==> src/rtl/delay_line_falling.sv <==
// WIDTH-bit, DEPTH-stage fixed-latency delay line clocked on the falling edge, with
// per-stage valid bits, hold, flush and occupancy count. DELAY_LINE_TAPS_EN exposes all stages.
module delay_line_falling #(
    parameter int  WIDTH = 8,
    parameter int  DEPTH = 4,
    localparam int CNT_W = $clog2(DEPTH + 1)
) (
    input  logic             CLK,
    input  logic             RST_N,
    input  logic             EN,
    input  logic             CLR,
    input  logic [WIDTH-1:0] Din,
    input  logic             Din_valid,
    output logic [WIDTH-1:0] Dout,
    output logic             Dout_valid,
    output logic [CNT_W-1:0] COUNT,
    output logic             FULL,
`ifdef DELAY_LINE_TAPS_EN
    output logic [DEPTH*WIDTH-1:0] TAPS,
    output logic [DEPTH-1:0]       TAPS_valid,
`endif
    output logic             EMPTY
);

    logic [WIDTH-1:0] s_q [DEPTH];
    logic [WIDTH-1:0] s_d [DEPTH];
    logic [DEPTH-1:0] v_q;
    logic [DEPTH-1:0] v_d;
    logic [CNT_W-1:0] cnt_q;
    logic [CNT_W-1:0] cnt_d;

    // NOTE: every variable gets its hold value first so no path leaves it unassigned (no latch).
    always_comb begin
        s_d   = s_q;
        v_d   = v_q;
        cnt_d = cnt_q;
        if (CLR) begin
            s_d   = '{default: '0};
            v_d   = '0;
            cnt_d = '0;
        end else if (EN) begin
            s_d[0] = Din;
            v_d[0] = Din_valid;
            for (int i = 1; i < DEPTH; i++) begin
                s_d[i] = s_q[i-1];
                v_d[i] = v_q[i-1];
            end
            // Entry and exit in the same edge cancel, so cnt stays within 0..DEPTH.
            cnt_d = cnt_q + CNT_W'(Din_valid) - CNT_W'(v_q[DEPTH-1]);
        end
    end

    // NOTE: the data stages are reset too, because Dout must read 0 while RST_N is low;
    // non-blocking assignments keep every stage sampling the pre-edge value of its neighbour.
    always_ff @(negedge CLK or negedge RST_N) begin
        if (!RST_N) begin
            s_q   <= '{default: '0};
            v_q   <= '0;
            cnt_q <= '0;
        end else begin
            s_q   <= s_d;
            v_q   <= v_d;
            cnt_q <= cnt_d;
        end
    end

    assign Dout       = s_q[DEPTH-1];
    assign Dout_valid = v_q[DEPTH-1];
    assign COUNT      = cnt_q;
    assign FULL       = (cnt_q == CNT_W'(DEPTH));
    assign EMPTY      = (cnt_q == '0);

`ifdef DELAY_LINE_TAPS_EN
    // Stage 0 sits in the least significant word of TAPS.
    for (genvar g = 0; g < DEPTH; g++) begin : g_taps
        assign TAPS[g*WIDTH +: WIDTH] = s_q[g];
    end
    assign TAPS_valid = v_q;
`endif

endmodule

==> config.mk <==
export PLATFORM = asap7
export DESIGN_NAME = delay_line_falling
export DESIGN_NICKNAME = d
export VERILOG_FILES = /design/src/rtl/delay_line_falling.sv
export SDC_FILE = /design/constraint.sdc
export NUM_CORES = 1
export LEC_CHECK = 0
export BUFFER_PORTS_ARGS = -buffer_cell BUFx2_ASAP7_75t_R
export CORE_MARGIN = 2.5
export CORE_UTILIZATION = 63
export CORNER = WC
export DETAILED_ROUTE_END_ITERATION = 6
export HOLD_SLACK_MARGIN = 2.0
export PLACE_DENSITY = 0.94
export SYNTH_ARGS = -nofsm -noshare
export SYNTH_HDL_FRONTEND = slang
export SYNTH_SLANG_ARGS = --single-unit
==> constraint.sdc <==
# times in ps, capacitances in fF
create_clock -name CLK -period 900 [get_ports CLK]
set_clock_uncertainty 20 [all_clocks]
set_input_delay 135 -clock CLK [delete_from_list [all_inputs] [get_ports CLK]]
set_output_delay 135 -clock CLK [all_outputs]
set_load 0.5 [all_outputs]
# After elaboration in Yosys (flattened, before gate mapping)
# Index checks and enable logic that the tools add are counted.
# word_totals
ff_bits,39
in_bits,13
# classes
n_addsub,2
n_eq_ne,1
mux,6
reduce_logical,2
# ops
operator,n
32-bit 2-to-1 mux,2
4-bit 2-to-1 mux,2
3-bit 2-to-1 mux,2
3-bit by 1-bit adder with 3-bit output,1
"3-bit equality test, second input constant",1
3-bit zero test,1
3-bit by 1-bit subtractor with 3-bit output,1
2-bit nonzero test,1

# Longest topological paths before layout
# Gate-level depths: netlist of run 1.
# logic_depth
depth_word,4
ltp_mapped,7

==> run_results.csv, run 1 <==
group,metric,value,unit
clocking,cts_sinks,39,
sta,report.final.slew_viol_count,0,
critical_path,critPathRequiredTime,745,ps
grt,grt_pass1_wl,752,um
power_and_ir_drop,p_sw,0.0340,mW
status,status,"complete, but fails checks",
power_and_ir_drop,pwr-share-seq,35.8,%
critical_path,crit_type,"flip-flop to output port",
critical_path,r2r_start,"COUNT[0]",
floorplanning,ios,27,
clocking,clkTransAtPathRegs,35,ps
status,violations,"setup timing",
critical_path,r2r_slack,480,ps
finish,n_antenna_cell,0,
floorplanning,die_height,11.9,um
placement,placed_area,30.3,um2
routing,drtIter0Drc,38,
worst_hold_path,hold_depth,2,
finish,regArea,14.8,um2
yosys,ys_types,18,
floorplanning,rows,24,
power_and_ir_drop,p_clk_share,47.4,%
critical_path,endpoint_kind,"output port",
yosys,ys_ff_latch,39,
clocking,tritoncts,"done",
power_and_ir_drop,power.internal,0.0562,mW
sta,hold_viol_final,0,
routing,routed_wl,489,um
placement,io_buffers,26,
worst_hold_path,hp-class,"flip-flop to flip-flop",
worst_hold_path,hold_path.startpoint,"s_q[22]",
finish,area_delta_synth_final,11.1,%
clocking,postCtsHoldBufs,0,
critical_path,ff2ff_path_depth,7,
finish,fin_cells,318,
yosys,synth_warnings,1,
grt,gr-total-overflow,0,
power_and_ir_drop,switching_share,37.5,%
clocking,clockRootBuffer,"BUFx2",
clocking,cts.path.max_buffers,2,
sta,worst_pin_slew,258,ps
yosys,netlist.area_leader.share,49.5,%
yosys,syn_area_per_cell,0.143,um2
critical_path,cp-startpoint,"COUNT[2]",
clocking,htree_levels,2,
placement,gp_congestion,0.484,
sta,rsz0062_at_grt,"true",
critical_path,startpoint_type,"flip-flop",
grt,grt_max_degree,41,
yosys,yosys.area.top_type,"DFFASRHQNx1",
finish,multi_input_area,9.16,um2
finish,nFillCells,222,
power_and_ir_drop,leakagePower,272,nW
floorplanning,die_x,11.9,um
yosys,yosysSeqAreaShare,49.5,%
floorplanning,die_area,141,um2
sta,setup_violations,3,
routing,num_vias,1899,
grt,grt_use_total,4.11,%
critical_path,critPathArrivalTime,778,ps
finish,drive_above_1_share,31.5,%
routing,dr.pass1.iters,4,
routing,wl_per_cell,1.54,um
flow_run,drv_cap,0,
routing,ant_nets,0,
clocking,clock_latency,105,ps
floorplanning,core_region_area,44.1,um2
power_and_ir_drop,power.density,2720,nW/um2
yosys,netlist_area,29.9,um2
finish,stdcell_area,33.2,um2
power_and_ir_drop,vdd_drop_max,0.712,mV
floorplanning,start_util,67.8,%
yosys,syn_inst,209,
grt,first_global_vias,1817,
routing,via_per_inst,5.97,
worst_hold_path,holdPathEnd,"s_q[14]",
placement,dp_hpwl,293,um
power_and_ir_drop,p_comb_share,16.8,%
clocking,cts_buffers,5,
routing,route.detailed.drc,0,
sta,worst_slack,-32.9,ps
sta,relSlewSlack,19.5,%
critical_path,r2r-end,"COUNT[2]",
yosys,synth_area_leaders,"DFFASRHQNx1 (49%), OA211x2 (14%), NAND2x1 (11%)",
finish,final_nets,283,
placement,placedCellCount,266,
critical_path,cp_max_fo,3,
==> cell families (layout without fill, tap and decap cells) <==
group	count (synthesis)	count (layout)	share of synthesized area (%)
other	1	39	0.146
flip-flops	39	39	49.5
AO/OA/AOI/OAI	42	42	16.3
AND/OR/NAND/NOR	43	43	12.6
adder cells (fa/ha/maj)	1	1	0.683
buffers and inverters	81	104	19.8
XOR/XNOR	2	2	1.07
==> cell type report <==
| cell class | instances | area share (%) |
|---|---|---|
| clock inverters | 40 | 5.27 |
| inverters | 23 | 3.12 |
| repair buffers | 34 | 7.86 |
| well taps | 48 | 4.21 |
| flip-flops and latches | 39 | 44.5 |
| clock buffers | 7 | 2.33 |
| multi-input cells | 88 | 27.6 |
| tie cells | 39 | 5.14 |
==> Yosys cell counts <==
library cell	n
FAx1	1
AOI21x1	2
OA21x2	2
OAI21x1	1
INVx1	23
BUFx3	17
BUFx2	37
BUFx4f	1
XOR2x2	1
INVx3	1
XNOR2x2	1
DFFASRHQNx1	39
OA211x2	37
TIEHIx1	1
NAND2x1	37
AND3x1	4
BUFx12f	2
AND2x2	2
==> critical path: stages (launching register included) <==
cell	delay [ps]
DFFASRHQNx1	117
INVx1	29
AND3x1	41
BUFx3	26
==> layout by cell type (no fill, tap or decap), drive strengths merged, types with 2 or more instances in the layout <==
cell,Yosys,final
OA21,2,2
NAND2,37,37
BUF,57,41
AND2,2,2
DFFASRHQN,39,39
OA211,37,37
AOI21,2,2
INV,24,63
TIEHI,1,39
AND3,4,4
==> power by group through the flow <==
stage	combinational [mW]	sequential, mW	clock, mW
after floorplan	0.0145	0.0328	0.00767
after global placement	0.0137	0.0330	0.00767
after CTS	0.0146	0.0324	0.0421
after detailed placement	0.0140	0.0331	0.00767
final	0.0152	0.0324	0.0429
after global routing	0.0161	0.0326	0.0468
==> per-layer routing <==
| layer | vias up | GRT usage, % | routed length, um |
|---|---|---|---|
| M7 | - | 0 | 0 |
| M6 | 0 | 0 | 0 |
| M3 | 137 | 7.50 | 239 |
| M5 | 0 | 2.38 | 29 |
| M4 | 27 | 2.65 | 62 |
| M2 | 1029 | 7.83 | 158 |
| M1 | 706 | - | - |
==> timing repair <==
item / 4_1_cts / 5_1_grt
setup buffers: 3 / 3
resized for setup: 1 / 2
endpoints found under the hold margin: 0 / 0
endpoints found under the setup margin: 2 / 5
==> state kept, by name, summed over array words and instances, names as in the netlist <==
name	count
COUNT	3
Dout	8
s_q	24
v_q	4
==> metrics by stage <==
stage / worst slack [ps] / hold slack [ps] / setup TNS (ps) / util, % / power, mW
after CTS: -5.85 / 90.2 / -5.85 / 74.8 / 0.0891
final: -32.9 / 89.5 / -59.0 / 75.3 / 0.0905
after detailed placement: 47.9 / 98.9 / 0 / 68.6 / 0.0547
after global placement: 55.3 / 98.2 / 0 / 68.6 / 0.0544
after global routing: -45.7 / 94.0 / -105 / 75.3 / 0.0955
after floorplan: 94.7 / 99.7 / 0 / - / 0.0550
==> worst max path at each step <==
| stage | to | slack [ps] | cells past startpoint |
|---|---|---|---|
| 4_1_cts | FULL | -6 | 3 |
| 6_report | FULL | -33 | 3 |
| 3_5_place_dp | COUNT[2] | 48 | 6 |
| 5_1_grt | FULL | -46 | 3 |
| 3_3_place_gp | COUNT[2] | 55 | 6 |
| 2_1_floorplan | COUNT[2] | 95 | 5 |
(Power assumes the default switching activity.)
==> run 2, diff against run 1 <==
--- a/config.mk
+++ b/config.mk
@@ -11,7 +11,7 @@
 export CORNER = WC
 export DETAILED_ROUTE_END_ITERATION = 6
 export HOLD_SLACK_MARGIN = 2.0
-export PLACE_DENSITY = 0.94
+export PLACE_DENSITY = 0.95
 export SYNTH_ARGS = -nofsm -noshare
 export SYNTH_HDL_FRONTEND = slang
 export SYNTH_SLANG_ARGS = --single-unit
==> run 2 against run 1 <==
Compared with the run above: the flow still finishes with violations (setup timing); critical endpoint is now EMPTY; first-iteration DRC count increased by 110%; sequential power about the same; final cell count increased by 0.31%.
==> run_results.csv, run 2 (synthesis results as in run 1) <==
group,metric,value,unit
critical_path,endpoint_kind,"output port",
critical_path,critPathArrivalTime,750,ps
routing,dr.pass1.iters,2,
routing,routed_wl,486,um
clocking,cts.path.max_buffers,2,
placement,gp_congestion,0.484,
routing,via_per_inst,5.83,
grt,grt_use_total,4.05,%
status,status,"complete, but fails checks",
critical_path,cp_num_buf_inv,2,
clocking,clockRootBuffer,"BUFx2",
routing,ant_nets,0,
floorplanning,die_height,11.9,um
floorplanning,start_util,67.8,%
status,violations,"setup timing",
clocking,tritoncts,"done",
finish,final_core_utilization,75.0,%
critical_path,cp.depth,3,
finish,final_common_cell,"INVx1",
worst_hold_path,hold_depth,2,
grt,grt_pass1_wl,744,um
finish,n_antenna_cell,0,
sta,rsz0062_at_grt,"true",
placement,dp_worst_setup_slack,49.7,ps
clocking,postCtsHoldBufs,0,
finish,regMostFlops,"s_q",
critical_path,startpoint_type,"flip-flop",
critical_path,slowest_delay,95,ps
clocking,clock_latency,107,ps
clocking,cts_buffers,5,
flow_run,drv_cap,0,
critical_path,cp_max_fo,2,
sta,report.final.slew_viol_count,0,
sta,hold_viol_final,0,
critical_path,path_cells,"BUFx3, AND3x1, BUFx3",
power_and_ir_drop,leakagePower,267,nW
critical_path,crit_family,"flip-flops",
sta,relSlewSlack,19.3,%
critical_path,crit_top_cell,"BUFx3",
worst_hold_path,hp-class,"flip-flop to flip-flop",
floorplanning,rows,24,
finish,largest_reg_flops,24,
sta,holdWs,93.0,ps
critical_path,crit_type,"flip-flop to output port",
clocking,clkTransAtPathRegs,26,ps
placement,dp_hpwl,289,um
routing,route.detailed.drc,0,
clocking,htree_levels,2,
floorplanning,ios,27,
routing,wl_per_cell,1.52,um
finish,drive_above_1_share,32.5,%
finish,fin_cells,319,
grt,first_global_vias,1777,
floorplanning,die_x,11.9,um
critical_path,ff2ff_path_depth,7,
finish,area_delta_synth_final,10.6,%
critical_path,slowest_stage,"DFFASRHQNx1",
floorplanning,core_region_area,44.1,um2
routing,drtIter0Drc,81,
placement,placedCellCount,266,
grt,gr-total-overflow,0,
placement,placed_area,30.3,um2
grt,grt_max_degree,41,
floorplanning,die_area,141,um2
routing,num_vias,1861,
finish,final_nets,284,
sta,worst_slack,-4.65,ps
power_and_ir_drop,power.density,2580,nW/um2
sta,worst_pin_slew,258,ps
critical_path,critPathRequiredTime,745,ps
finish,final_cell_mix,"INVx1 (60), DFFASRHQNx1 (39), TIEHIx1 (39)",
sta,setup_violations,2,
placement,io_buffers,26,
power_and_ir_drop,vdd_drop_max,0.686,mV
clocking,cts_sinks,39,
finish,stdcell_area,33.1,um2
[run 2: cell types whose count changed in the layout (fill, tap and decap cells not counted)]
| cell | previous run | this run |
|---|---|---|
| BUFx10 | 2 | 0 |
| BUFx2 | 34 | 35 |
| INVx1 | 62 | 60 |
| INVx2 | 0 | 1 |
| INVx3 | 1 | 4 |
[run 2: worst paths after layout]
path	from	endpoint	slack [ps]
max	COUNT[2]	EMPTY	-5
min	s_q[20]	s_q[12]	93
max reg2reg	v_q[3]	COUNT[2]	491
min reg2reg	s_q[20]	s_q[12]	93
max in group asynchronous	RST_N	Dout[0]	286
min in group asynchronous	RST_N	s_q[27]	510
[run 2: area by class of cell]
cell class / instances / area (um2)
tie cells: 39 / 1.71
multi-input cells: 88 / 9.16
clock buffers: 5 / 0.365
inverters: 23 / 1.05
repair buffers: 35 / 2.68
flip-flops and latches: 39 / 14.8
clock inverters: 42 / 1.92
fillers: 220 / 11.0
well taps: 48 / 1.40
[run 2: power breakdown]
group,total (mW),switching [mW],internal (mW)
registers,0.0323,0.00177,0.0305
clock network,0.0378,0.0257,0.0121
logic,0.0153,0.00759,0.00753
[run 2: layer usage]
layer	wire length, um	track usage (%)	vias to the layer above
M7	0	0	-
M6	0	0	0
M5	34	2.20	0
M4	68	2.65	36
M3	233	7.74	150
M2	149	7.43	967
M1	-	-	708
[run 2: through the flow]
stage / power, mW / setup TNS [ps]
final: 0.0854 / -8.55
after global routing: 0.0902 / -41.3
after CTS: 0.0846 / -6.58
after detailed placement: 0.0547 / 0
after global placement: 0.0544 / 0
after floorplan: 0.0550 / 0
[run 2: what timing repair did]
action,in CTS,in global routing
endpoints found under the setup margin,3,4
setup buffers,4,3
pin swaps,0,0
resized for setup,1,2
hold endpoints to repair,0,0
[run 2: tightest hold or removal path, delay by kind of cell, from the launching register on]
family / cells / cell delay, ps
AOI/OAI and AO/OA: 1 / 48
buffers and inverters: 1 / 16
DFF: 1 / 79
